===== src/rtl/fifo_wr_arbiter.sv =====
// Write-side arbiter sharing one async_fifo write port among NREQ producers.
// Rotating priority, bounded burst per grant, honours wfull back-pressure.
module fifo_wr_arbiter #(
   parameter int NREQ      = 4,
   parameter int DW        = 8,
   parameter int MAX_BURST = 4
) (
   input  logic                       wclk,
   input  logic                       wrst,
   input  logic [NREQ-1:0]            src_valid,
   input  logic [NREQ*DW-1:0]         src_data,
   output logic [NREQ-1:0]            src_ready,
   output logic                       wreq,
   output logic [DW-1:0]              wdata,
   input  logic                       wfull,
   output logic [$clog2(NREQ)-1:0]    owner,
   output logic                       busy
);

   localparam int OW = $clog2(NREQ);
   localparam int CW = $clog2(MAX_BURST + 1);

   typedef enum logic {IDLE, OWN} state_t;

   state_t          state_q;
   logic [OW-1:0]   ptr_q;
   logic [OW-1:0]   owner_q;
   logic [CW-1:0]   cnt_q;

   logic [OW-1:0]   sel_d;
   logic            any_valid;
   int unsigned     scan_idx;
   logic [DW-1:0]   slice [NREQ];
   logic            own_valid;
   logic            beat;
   logic            last_beat;
   logic [OW-1:0]   ptr_next;

   always_comb begin
      for (int unsigned k = 0; k < NREQ; k++) begin
         slice[k] = src_data[k*DW +: DW];
      end
   end

   // First valid requester scanning ptr, ptr+1, ... modulo NREQ.
   always_comb begin
      sel_d     = ptr_q;
      any_valid = 1'b0;
      scan_idx  = 0;
      for (int unsigned k = 0; k < NREQ; k++) begin
         scan_idx = (32'(ptr_q) + k) % NREQ;
         if (!any_valid && src_valid[scan_idx[OW-1:0]]) begin
            any_valid = 1'b1;
            sel_d     = scan_idx[OW-1:0];
         end
      end
   end

   assign own_valid = src_valid[owner_q];
   assign beat      = (state_q == OWN) && own_valid && !wfull;
   assign last_beat = (cnt_q == CW'(MAX_BURST - 1));
   assign ptr_next  = (owner_q == OW'(NREQ - 1)) ? '0 : owner_q + OW'(1);

   always_ff @(posedge wclk or posedge wrst) begin
      if (wrst) begin
         state_q <= IDLE;
         ptr_q   <= '0;
         owner_q <= '0;
         cnt_q   <= '0;
      end else begin
         case (state_q)
            IDLE: begin
               if (any_valid) begin
                  owner_q <= sel_d;
                  cnt_q   <= '0;
                  state_q <= OWN;
               end
            end
            OWN: begin
               if (!own_valid || (beat && last_beat)) begin
                  ptr_q   <= ptr_next;
                  state_q <= IDLE;
               end else if (beat) begin
                  cnt_q <= cnt_q + CW'(1);
               end
            end
            default: state_q <= IDLE;
         endcase
      end
   end

   always_comb begin
      src_ready = '0;
      wdata     = '0;
      if (state_q == OWN) begin
         src_ready[owner_q] = !wfull;
         wdata              = slice[owner_q];
      end
   end

   assign wreq  = beat;
   assign busy  = (state_q == OWN);
   assign owner = owner_q;

endmodule

===== config.mk =====
export PLATFORM = asap7
export DESIGN_NAME = fifo_wr_arbiter
export DESIGN_NICKNAME = d
export VERILOG_FILES = /design/src/rtl/fifo_wr_arbiter.sv
export SDC_FILE = /design/constraint.sdc
export NUM_CORES = 1
export LEC_CHECK = 0
export BUFFER_PORTS_ARGS = -buffer_cell BUFx4_ASAP7_75t_R
export CORE_ASPECT_RATIO = 0.6
export CORE_UTILIZATION = 53
export CORNER = TC
export CTS_BUF_LIST = BUFx4_ASAP7_75t_R
export CTS_CLUSTER_DIAMETER = 25
export DETAILED_ROUTE_END_ITERATION = 16
export PLACE_DENSITY = 0.89
export REMOVE_ABC_BUFFERS = 1
export SETUP_SLACK_MARGIN = 5.0
export SLEW_MARGIN = 20
export SYNTH_ARGS = -nofsm -noshare
export SYNTH_HDL_FRONTEND = slang
export SYNTH_SLANG_ARGS = --single-unit

===== constraint.sdc =====
# times in ps, capacitances in fF
create_clock -name wclk -period 600 [get_ports wclk]
set_clock_uncertainty 15 [all_clocks]
set_input_delay 60 -clock wclk [delete_from_list [all_inputs] [get_ports wclk]]
set_output_delay 60 -clock wclk [all_outputs]
set_load 1 [all_outputs]

# Word-level counts from Yosys, hierarchy flattened
# Cells that the tools add are included.
# word_totals
register_bits	8
in_bits	39
output_inout_bits	16
wordCells	72
# op_classes
n_addsub	5
magnitude_cmp	7
eq_ne	5
mux	32
bitwise_logic	3
n_reduce_logical	16
# op_table
op	count
2-to-1 mux 8 bit	3
binary-select mux 8 bit (select 2 bit)	1
< comparator 2 x 3 -> 1 bit (second input constant)	5
2-to-1 mux 1 bit	12
binary-select mux 1 bit (select 2 bit)	5
2-to-1 mux 3 bit	3
2-to-1 mux 2 bit	4
logical AND 1 bit	7
one-hot mux 3 bit (2 select lines)	1
zero test 1 bit	5
adder 2 x 1 -> 2 bit (second input constant)	2
adder 2 bit (second input constant)	2
AND 4 bit	1
2-to-1 mux 4 bit	1
!= test 2 bit (second input constant)	2
AND reduction 2 bit	2
adder 3 x 1 -> 3 bit (second input constant)	1
== test 3 x 2 -> 1 bit (second input constant)	1
greater-or-equal comparator 3 bit (second input constant)	1
inverter 2 -> 3 bit	1
AND reduction 3 bit	1
demux 1 bit (select 2 bit)	1
== test 2 bit (second input constant)	1
greater-or-equal comparator 2 x 1 -> 1 bit (second input constant)	1
4 further kinds	4

# Logic depth before layout (Yosys ltp)
# Gate-level depths: netlist (run 1).
# depth
word_depth	14
mapped_depth	6
mapped_depth_nobuf	5

# Worst setup path before layout (run 1)
# No wires, ideal clock.
# synth_timing
path_type	flip-flop to output port
from	register owner_q[1], in the netlist owner[1]
to	output port wdata[2]
arrival_ps	196.7
required_time_ps	525.0
slack_ps	328.3
path_stages_with_launch	7
n_path_buf	2
path_cell_list	DFFASRHQNx1 BUFx6f BUFx6f AND2x2 AO21x1 OR2x2 OA211x2
# synth_between
elab_chain_len	5
# synth_rtl
item	line_no	rtl
from (decl)	27	logic [OW-1:0] owner_q;
from (signal assigned)	74	owner_q <= sel_d;
inverter 2 -> 3 bit (implied by the code)	97	wdata = slice[owner_q];
binary-select mux 8 bit (select 2 bit)	97	
2-to-1 mux 8 bit (implied by the code) (2 in series)	97	
2-to-1 mux 8 bit	95	if (state_q == OWN) begin
to (decl)	14	output logic [DW-1:0] wdata,
# Every way passes these cells. The select of a mux whose other input is x is not followed.

# Final worst setup path (run 1)
# Ends and elaborated chain as after synthesis.

==> results.py, run 1 <==
metrics = {
    "setup_path": {
        "start_kind": "register",
        "critical_path_class": "register to primary output",
        "crit_required_ps": 525,
        "arrival_ps": 402,
        "r2r_slack_ps": 264,
        "worstSetupEndpointType": "primary output",
        "cp_max_fo": 26,
    },
    "cts": {
        "cts_buffer_depth": 2,
        "ctsHtreeMaxLevel": 1,
        "clk_pin_slew_ps": 13,
        "cts_tree": "done",
        "cts_buffers": 3,
        "clockRootBuffer": "BUFx4",
        "cts_resized": 0,
        "clkLatencyLatePin_ps": 46,
        "cts_sinks": 8,
        "hold_buffers": 0,
        "cts_setup_buffers": 0,
    },
    "logic_synthesis": {
        "synth.ff_latch_count": 8,
        "ys_types": 28,
        "yosys.area.top_type": "DFFASRHQNx1",
        "seq_area_frac_synth_pct": 20.6,
        "syn_avg_cell_area_um2": 0.111,
        "ys.flop_type": "DFFASRHQNx1",
        "ys_warn_count": 1,
        "ys_top_cells_by_area": "DFFASRHQNx1 (21%), AO21x1 (11%), AND2x2 (11%), OA211x2 (8.7%), OR2x2 (6.0%)",
        "async_reset_ff_share_pct": 100,
        "netlist_area_um2": 14.7,
        "syn_inst": 132,
        "synth_top_area_share_pct": 20.6,
    },
    "timing": {
        "finalSetupTns_ps": 0,
        "relSlewSlack_pct": 47.3,
        "period_share_pct": 79.5,
        "hold_violations": 0,
        "worst_pin_slew_ps": 169,
        "rsz0062_at_grt": "false",
        "min_period_ps": 477,
        "max_freq_ghz": 2.10,
        "setup_viol": 0,
        "slew_viol_final": 0,
    },
    "final_layout": {
        "antenna_cells": 0,
        "fillers": 134,
        "finish.instance_area_um2": 20.9,
        "multi_input_area_um2": 10.2,
        "regArea_um2": 3.03,
        "nNetsFinal": 230,
        "drive_gt1_share_pct": 54.0,
        "syn_to_final_growth_pct": 42.3,
        "most-common-layout-cells": "BUFx4 (57), AO21x1 (19), AND2x2 (18), INVx1 (14), OA211x2 (11)",
        "layout_commonest_cell": "BUFx4",
    },
    "route": {
        "routed_wl_um": 392,
        "vias": 1480,
        "drtAntennaViolNets": 0,
        "drc": 0,
        "viasPerCell": 6.82,
        "drt_pass1_iterations": 3,
        "initialDrtViolationCount": 23,
        "wl_per_cell_um": 1.81,
    },
    "grt": {
        "overflow": 0,
        "track_usage_pct": 9.40,
        "grt_max_degree": 27,
        "grt_pass1_vias": 1437,
        "grt_pass1_wl_um": 627,
    },
    "floorplanning": {
        "rows": 14,
        "initial_core_util_pct": 57.6,
        "die_h_um": 6.08,
        "die_w_um": 8.80,
        "dieArea_um2": 53.5,
        "io_pins": 55,
        "core-area_um2": 25.5,
    },
    "power_and_ir_drop": {
        "p_leak_uw": 0.0176,
        "power.density_nw_per_um2": 9820,
        "total_power_uw": 205,
        "ir_worst_vdd_v": 0.00207,
    },
    "outcome": {
        "status": "completed",
    },
    "placed_design": {
        "io_buffers": 54,
        "place_congestion": 0.556,
        "place_hpwl_um": 330,
        "place_area_um2": 20.6,
    },
    "worst_hold_path": {
        "hold_path_class": "input port to async pin",
    },
    "run": {
        "drv_cap": 0,
    },
}
==> critical path: stages, from the launching register on <==
cell and delay (ps):
DFFASRHQNx1 128, INVx1 95, AO21x1 43, OR2x2 23, OA211x2 35, BUFx4 27
==> kinds of logic (layout without fill, tap and decap cells) <==
kind of cell    Yosys count  in the layout  synth area share [%]
compound gates           43             43                  32.7
xor+xnor                  1              1                  1.09
buf+inv                  22             72                  9.52
flops                     8              8                  20.6
other cells               1              8                 0.298
simple gates             57             57                  35.7
==> flip-flops by register name (all words and copies together) (netlist names) <==
register / count
owner: 2
ptr_q: 2
busy: 1
cnt_q: 3
==> metrics by stage <==
stage	std cells	setup slack, ps	utilization [%]	hold WS, ps
final	217	123	81.9	19.4
after global routing	217	110	81.9	20.2
after CTS	217	126	81.9	20.1
after detailed placement	214	177	80.7	48.2
after global placement	214	184	80.7	46.9
after floorplan	132	233	-	40.6
==> worst paths after layout <==
check	startpoint	to	depth (start not counted)
max in group asynchronous	wrst	ptr_q[1]$_DFFE_PP0P_	2
max	owner[1]$_DFFE_PP0P_	wdata[2]	5
min in group wclk	cnt_q[2]$_DFFE_PP0P_	cnt_q[2]$_DFFE_PP0P_	1
max reg2reg	owner[0]$_DFFE_PP0P_	busy$_DFF_PP0_	5
min reg2reg	cnt_q[2]$_DFFE_PP0P_	cnt_q[2]$_DFFE_PP0P_	1
min	wrst	cnt_q[0]$_DFFE_PP0P_	2
==> cell usage after synthesis, types with 2 or more instances <==
master and number:
AOI211x1 4, OA211x2 11, AND2x2 18, OR3x1 2, AOI21x1 4, NAND2x1 4, OR4x1 8, BUFx3 2
BUFx6f 2, DFFASRHQNx1 8, BUFx2 2, NOR2x1 4, AND3x1 7, AND4x1 2, AO21x1 19, INVx1 14
OR2x2 10
==> routing by layer <==
layer / share of wire [%] / global-route usage (%) / vias to the layer above / wire, µm
M4: 13 / 4.44 / 44 / 51
M3: 47 / 19.2 / 136 / 185
M6: 0 / 0 / 0 / 0
M1: - / - / 570 / -
M2: 30 / 17.1 / 730 / 117
M7: 0 / 0 / - / 0
M5: 9.7 / 5.66 / 0 / 38
==> area by class of cell <==
class                   count  share of cell area [%]
flip-flops and latches      8                    14.5
tie cells                   8                    1.67
repair buffers             54                    26.4
inverters                  15                    3.21
well taps                  28                    3.91
clock buffers               3                    1.46
multi-input cells         101                    48.9
==> power by group <==
part           switching, µW  internal (µW)  total [µW]
clock                   5.50           8.94        14.4
combinational           56.5           87.6         144
sequential              22.2           24.6        46.8
(Power assumes the default switching activity.)
==> run 2, diff against run 1 <==
--- a/config.mk
+++ b/config.mk
@@ -7,12 +7,12 @@
 export LEC_CHECK = 0
 export BUFFER_PORTS_ARGS = -buffer_cell BUFx4_ASAP7_75t_R
 export CORE_ASPECT_RATIO = 0.6
-export CORE_UTILIZATION = 53
+export CORE_UTILIZATION = 49
 export CORNER = TC
 export CTS_BUF_LIST = BUFx4_ASAP7_75t_R
 export CTS_CLUSTER_DIAMETER = 25
 export DETAILED_ROUTE_END_ITERATION = 16
-export PLACE_DENSITY = 0.89
+export PLACE_DENSITY = 0.83
 export REMOVE_ABC_BUFFERS = 1
 export SETUP_SLACK_MARGIN = 5.0
 export SLEW_MARGIN = 20
==> constraint.sdc (replaced) <==
# times in ps, capacitances in fF
create_clock -name wclk -period 480 [get_ports wclk]
set_clock_uncertainty 15 [all_clocks]
set_input_delay 48 -clock wclk [delete_from_list [all_inputs] [get_ports wclk]]
set_output_delay 48 -clock wclk [all_outputs]
set_load 1 [all_outputs]
==> run 2 against run 1 <==
Net effect: die area grew 5.9%; critical path type unchanged; sequential cell count is the same; register-to-register slack lost 77 ps; highest routed layer unchanged; cell count grew 1.8%; clock power grew 24%; global-route usage shrank 0.46 points; first-iteration DRC count grew 22%; clock-buffer cell count is the same; via count shrank 3.0%; total power grew 25%; hold slack lost 13 ps; critical path depth grew 1; largest cell class unchanged.
==> results.py, run 2 (synthesis results as in run 1) <==
metrics = {
    "timing": {
        "relSlewSlack_pct": 64.0,
        "worst_pin_slew_ps": 115,
        "max_freq_ghz": 2.55,
        "slew_viol_final": 0,
        "hold_violations": 0,
        "rsz0062_at_grt": "false",
        "finalSetupTns_ps": 0,
        "period_share_pct": 81.5,
        "min_period_ps": 391,
        "setup_viol": 0,
    },
    "route": {
        "wl_per_cell_um": 1.68,
        "drt_pass1_iterations": 3,
        "drtAntennaViolNets": 0,
        "wl_m3_um": 168,
        "drc": 0,
        "wl_m4_um": 37,
        "routed.top_layer": "M5",
        "viasPerCell": 6.50,
        "vias": 1436,
        "initialDrtViolationCount": 28,
        "routed_wl_um": 371,
        "wl_m2_um": 132,
    },
    "power_and_ir_drop": {
        "p_leak_uw": 0.0178,
        "power_frac_seq_pct": 17.6,
        "power.density_nw_per_um2": 12200,
        "total_power_uw": 258,
        "ir_worst_vdd_v": 0.00276,
        "p_comb_share_pct": 75.5,
        "p_int_uw": 153,
        "p_sw_uw": 104,
        "p_sw_share_pct": 40.5,
        "p_clk_share_pct": 6.9,
    },
    "floorplanning": {
        "dieArea_um2": 56.6,
        "die_w_um": 9.07,
        "die_h_um": 6.24,
        "io_pins": 55,
        "initial_core_util_pct": 51.7,
        "rows": 15,
        "core-area_um2": 28.4,
    },
    "cts": {
        "clockRootBuffer": "BUFx4",
        "ctsHtreeMaxLevel": 1,
        "hold_buffers": 0,
        "cts_buffer_depth": 2,
        "cts_tree": "done",
        "cts_resized": 0,
        "cts_setup_buffers": 0,
        "cts_buffers": 3,
        "cts_sinks": 8,
        "clkLatencyLatePin_ps": 46,
        "clk_pin_slew_ps": 13,
    },
    "final_layout": {
        "largest_register": "cnt_q",
        "nNetsFinal": 232,
        "finish.instance_area_um2": 21.1,
        "most-common-layout-cells": "BUFx4 (57), AO21x1 (19), AND2x2 (18), INVx1 (14), OA211x2 (11)",
        "antenna_cells": 0,
        "layout_commonest_cell": "BUFx4",
        "syn_to_final_growth_pct": 43.8,
        "largest_register_ffs": 3,
        "drive_gt1_share_pct": 54.5,
    },
    "setup_path": {
        "crit_end": "wdata[6]",
        "r2r_cells": 6,
        "critical_path_class": "register to primary output",
        "reg2reg_to": "busy$_DFF_PP0_",
        "cp_max_fo": 26,
        "worstSetupEndpointType": "primary output",
        "rr_startpoint": "owner[0]$_DFFE_PP0P_",
        "start_kind": "register",
        "r2r_slack_ps": 187,
        "crit_required_ps": 417,
        "crit_start": "owner[1]$_DFFE_PP0P_",
        "arrival_ps": 328,
    },
    "worst_hold_path": {
        "hold_path_class": "input port to async pin",
    },
    "grt": {
        "overflow": 0,
        "grt_pass1_vias": 1375,
        "grt_pass1_wl_um": 620,
        "track_usage_pct": 8.94,
        "grt_max_degree": 27,
    },
    "placed_design": {
        "place_hpwl_um": 312,
        "place_area_um2": 20.8,
        "io_buffers": 54,
        "place_congestion": 0.544,
    },
    "run": {
        "drv_cap": 0,
    },
    "outcome": {
        "status": "completed",
    },
}
[run 2: changes by cell type in the layout (fill, tap and decap cells not counted)]
cell and change:
BUFx3 +2
[run 2: layer usage]
metal,up-vias,track usage (%)
M1,574,-
M2,721,18.5
M3,94,16.2
M4,47,4.05
M5,0,5.70
M6,0,0
M7,-,0
[run 2: final cells by class]
| cell class | instances | area, µm² |
|---|---|---|
| multi-input cells | 101 | 10.2 |
| fillers | 162 | 7.29 |
| repair buffers | 56 | 5.69 |
| flip-flops and latches | 8 | 3.03 |
| well taps | 30 | 0.875 |
| inverters | 15 | 0.671 |
| tie cells | 8 | 0.350 |
| clock buffers | 3 | 0.306 |
[run 2: worst min-delay path by stage]
| stage | startpoint | end | slack (ps) |
|---|---|---|---|
| after global placement | cnt_q[2]$_DFFE_PP0P_ | cnt_q[2]$_DFFE_PP0P_ | 47 |
| after CTS | wrst | owner[1]$_DFFE_PP0P_ | 8 |
| final | wrst | cnt_q[0]$_DFFE_PP0P_ | 7 |
| after global routing | wrst | cnt_q[0]$_DFFE_PP0P_ | 7 |
| after detailed placement | cnt_q[2]$_DFFE_PP0P_ | cnt_q[2]$_DFFE_PP0P_ | 48 |
| after floorplan | wrst | busy$_DFF_PP0_ | 29 |
[run 2: power by group through the flow]
| stage | logic, µW | clock network [µW] | registers, µW |
|---|---|---|---|
| after floorplan | 125 | 0 | 54.2 |
| after global placement | 192 | 0 | 45.1 |
| after detailed placement | 195 | 0 | 45.2 |
| after CTS | 195 | 17.9 | 45.1 |
| after global routing | 203 | 18.8 | 46.2 |
| final | 195 | 17.8 | 45.2 |
[run 2: through the flow]
step / util [%] / worst slack (ps) / cells / hold WS (ps)
after detailed placement: 73.3 / 141 / 218 / 48.0
after floorplan: - / 125 / 132 / 28.6
final: 74.4 / 88.6 / 221 / 6.78
after CTS: 74.4 / 89.9 / 221 / 7.76
after global routing: 74.4 / 77.9 / 221 / 6.95
after global placement: 73.3 / 144 / 218 / 47.2
[run 2: critical path: stages, from the launching register on]
cell and delay [ps]:
DFFASRHQNx1 54, BUFx3 41, INVx1 60, AO21x1 40, OR2x2 23, OA211x2 34
BUFx4 27
==> run 3, diff against run 2 <==
--- a/config.mk
+++ b/config.mk
@@ -5,9 +5,10 @@
 export SDC_FILE = /design/constraint.sdc
 export NUM_CORES = 1
 export LEC_CHECK = 0
+export ABC_AREA = 1
 export BUFFER_PORTS_ARGS = -buffer_cell BUFx4_ASAP7_75t_R
 export CORE_ASPECT_RATIO = 0.6
-export CORE_UTILIZATION = 49
+export CORE_UTILIZATION = 51
 export CORNER = TC
 export CTS_BUF_LIST = BUFx4_ASAP7_75t_R
 export CTS_CLUSTER_DIAMETER = 25
==> constraint.sdc (replaced) <==
# times in ps, capacitances in fF
create_clock -name wclk -period 370 [get_ports wclk]
set_clock_uncertainty 15 [all_clocks]
set_input_delay 37 -clock wclk [delete_from_list [all_inputs] [get_ports wclk]]
set_output_delay 37 -clock wclk [all_outputs]
set_load 1 [all_outputs]
==> run 3 against run 2 <==
Net effect: total power increased by 85%; sequential cell count unchanged; synthesized area increased by 20%; register-to-register slack got worse by 170 ps; final area increased by 15%; utilization increased by 0.46 points; combinational power increased by 100%.
==> results.py, run 3 <==
metrics = {
    "power_and_ir_drop": {
        "p_int_uw": 229,
        "power.density_nw_per_um2": 19600,
        "p_comb_share_pct": 82.4,
        "p_sw_share_pct": 51.8,
        "p_sw_uw": 246,
        "p_clk_share_pct": 4.8,
        "power_frac_seq_pct": 12.8,
        "p_leak_uw": 0.0189,
        "ir_worst_vdd_v": 0.00503,
    },
    "final_layout": {
        "most-common-layout-cells": "BUFx4 (57), INVx1 (16), AO22x1 (16), NOR2x1 (15), OAI21x1 (15)",
        "syn_to_final_growth_pct": 38.1,
        "largest_register_ffs": 3,
        "antenna_cells": 0,
        "nNetsFinal": 249,
        "largest_register": "cnt_q",
        "drive_gt1_share_pct": 44.2,
        "layout_commonest_cell": "BUFx4",
    },
    "floorplanning": {
        "io_pins": 55,
        "die_w_um": 9.58,
        "rows": 16,
        "initial_core_util_pct": 54.2,
        "core-area_um2": 32.4,
        "die_h_um": 6.55,
        "dieArea_um2": 62.7,
    },
    "timing": {
        "relSlewSlack_pct": 58.0,
        "max_freq_ghz": 2.86,
        "min_period_ps": 350,
        "finalSetupTns_ps": 0,
        "setup_viol": 0,
        "rsz0062_at_grt": "false",
        "slew_viol_final": 0,
        "setup_ws_ps": 20.2,
        "worst_pin_slew_ps": 134,
        "period_share_pct": 94.5,
        "hold_violations": 0,
    },
    "logic_synthesis": {
        "ys_top_cells_by_count": "AO22x1 (16), INVx1 (16), NOR2x1 (15), OAI21x1 (15)",
        "synth.ff_latch_count": 8,
        "ys_types": 26,
        "ys_top_cells_by_area": "DFFASRHQNx1 (17%), AO22x1 (12%), OAI21x1 (10%), NOR2x1 (7.5%), AOI21x1 (6.6%)",
        "async_reset_ff_share_pct": 100,
        "netlist_area_um2": 17.6,
        "ys.flop_type": "DFFASRHQNx1",
        "syn_inst": 146,
        "yosys.area.top_type": "DFFASRHQNx1",
        "synth_top_area_share_pct": 17.3,
        "syn_avg_cell_area_um2": 0.120,
        "seq_area_frac_synth_pct": 17.3,
        "ys_warn_count": 1,
    },
    "grt": {
        "overflow": 0,
        "grt_pass1_wl_um": 691,
        "grt_pass1_vias": 1500,
        "track_usage_pct": 8.73,
        "grt_max_degree": 18,
    },
    "setup_path": {
        "crit_required_ps": 383,
        "cp_max_fo": 8,
        "slowest_delay_ps": 93,
        "critPathBufInv": 1,
        "r2r_slack_ps": 20,
        "cp_cell_sequence": "INVx3 -> NAND2x1 -> AOI21x1 -> NOR2x2 -> NAND3x2 -> OAI21x1 -> AOI21x1 -> NAND2x1 -> NAND2x2",
        "critical_path_class": "register to register",
        "arrival_ps": 363,
        "start_kind": "register",
        "worstSetupEndpointType": "register",
        "crit_family": "simple AND/OR/NAND/NOR gates",
        "critical_path.slowest_cell": "DFFASRHQNx1",
    },
    "cts": {
        "ctsHtreeMaxLevel": 1,
        "cts_buffers": 3,
        "cts_tree": "done",
        "clk_pin_slew_ps": 13,
        "cts_resized": 0,
        "cts_sinks": 8,
        "clkLatencyLatePin_ps": 46,
        "hold_buffers": 1,
        "cts_setup_buffers": 0,
        "clockRootBuffer": "BUFx4",
        "cts_buffer_depth": 2,
    },
    "placed_design": {
        "place_congestion": 0.518,
        "dp_slack_ps": 22.2,
        "place_hpwl_um": 377,
        "io_buffers": 54,
    },
    "route": {
        "viasPerCell": 6.65,
        "drtAntennaViolNets": 0,
        "wl_m3_um": 187,
        "drc": 0,
        "wl_m4_um": 78,
        "initialDrtViolationCount": 45,
        "routed_wl_um": 434,
        "drt_pass1_iterations": 2,
        "wl_m2_um": 155,
        "vias": 1596,
        "wl_per_cell_um": 1.81,
    },
    "run": {
        "drv_cap": 0,
    },
    "worst_hold_path": {
        "hold_path_class": "input port to async pin",
    },
    "outcome": {
        "status": "completed",
    },
}
[run 3: power by group through the flow]
stage / Sequential [µW] / Clock [µW] / Combinational [µW]
after CTS: 60.8 / 22.9 / 393
final: 61.0 / 22.9 / 392
after global routing: 62.2 / 23.9 / 410
after detailed placement: 61.4 / 0 / 392
after floorplan: 66.4 / 0 / 294
after global placement: 60.9 / 0 / 386
[run 3: worst register-to-register path, stage delays in order, from the launching register on]
cell and delay, ps:
DFFASRHQNx1 93, INVx3 36, NAND2x1 22, AOI21x1 22, NOR2x2 22, NAND3x2 28
OAI21x1 27, AOI21x1 33, NAND2x1 20, NAND2x2 15
[run 3: cell families after synthesis]
kind of cell / Yosys count / synth area share (%)
flops: 8 / 17.3
xor+xnor: 3 / 2.82
compound gates: 57 / 38.0
buf+inv: 25 / 9.05
other cells: 1 / 0.249
simple gates: 52 / 32.6
[run 3: cell type report]
type | instances | area (µm²)
inverter | 19 | 0.889
timing repair buffer | 58 | 5.85
clock buffer | 3 | 0.306
multi-input combinational | 112 | 12.9
sequential | 8 | 3.03
fill | 155 | 8.16
tap | 32 | 0.933
tie | 8 | 0.350
[run 3: path summary, 6_finish.rpt]
check                                     start              endpoint  cells past startpoint
max                        ptr_q[0]$_DFFE_PP0P_  cnt_q[1]$_DFFE_PP0P_                      9
min                                        wrst        busy$_DFF_PP0_                      3
max reg2reg                ptr_q[0]$_DFFE_PP0P_  cnt_q[1]$_DFFE_PP0P_                      9
min reg2reg                cnt_q[2]$_DFFE_PP0P_  cnt_q[2]$_DFFE_PP0P_                      1
max in group asynchronous                  wrst  ptr_q[1]$_DFFE_PP0P_                      3
min in group wclk          cnt_q[2]$_DFFE_PP0P_  cnt_q[2]$_DFFE_PP0P_                      1
[run 3: metal layers]
layer  share of wire [%]  global-route usage [%]
M2                    36                    21.6
M3                    43                    16.1
M4                    18                    2.89
M5                   2.8                    1.85
M6                     0                       0
M7                     0                       0
[run 3: stage by stage]
step                instance area [µm²]  utilization, %  instances  hold WS, ps  total power, µW
floorplan                          17.2               -        147         17.6              360
global placement                   23.9            73.7        236         42.3              447
detailed placement                 23.9            73.7        236         42.3              453
CTS                                24.3            74.8        240         14.3              476
global route                       24.3            74.8        240         14.4              496
finish                             24.3            74.8        240         13.3              476
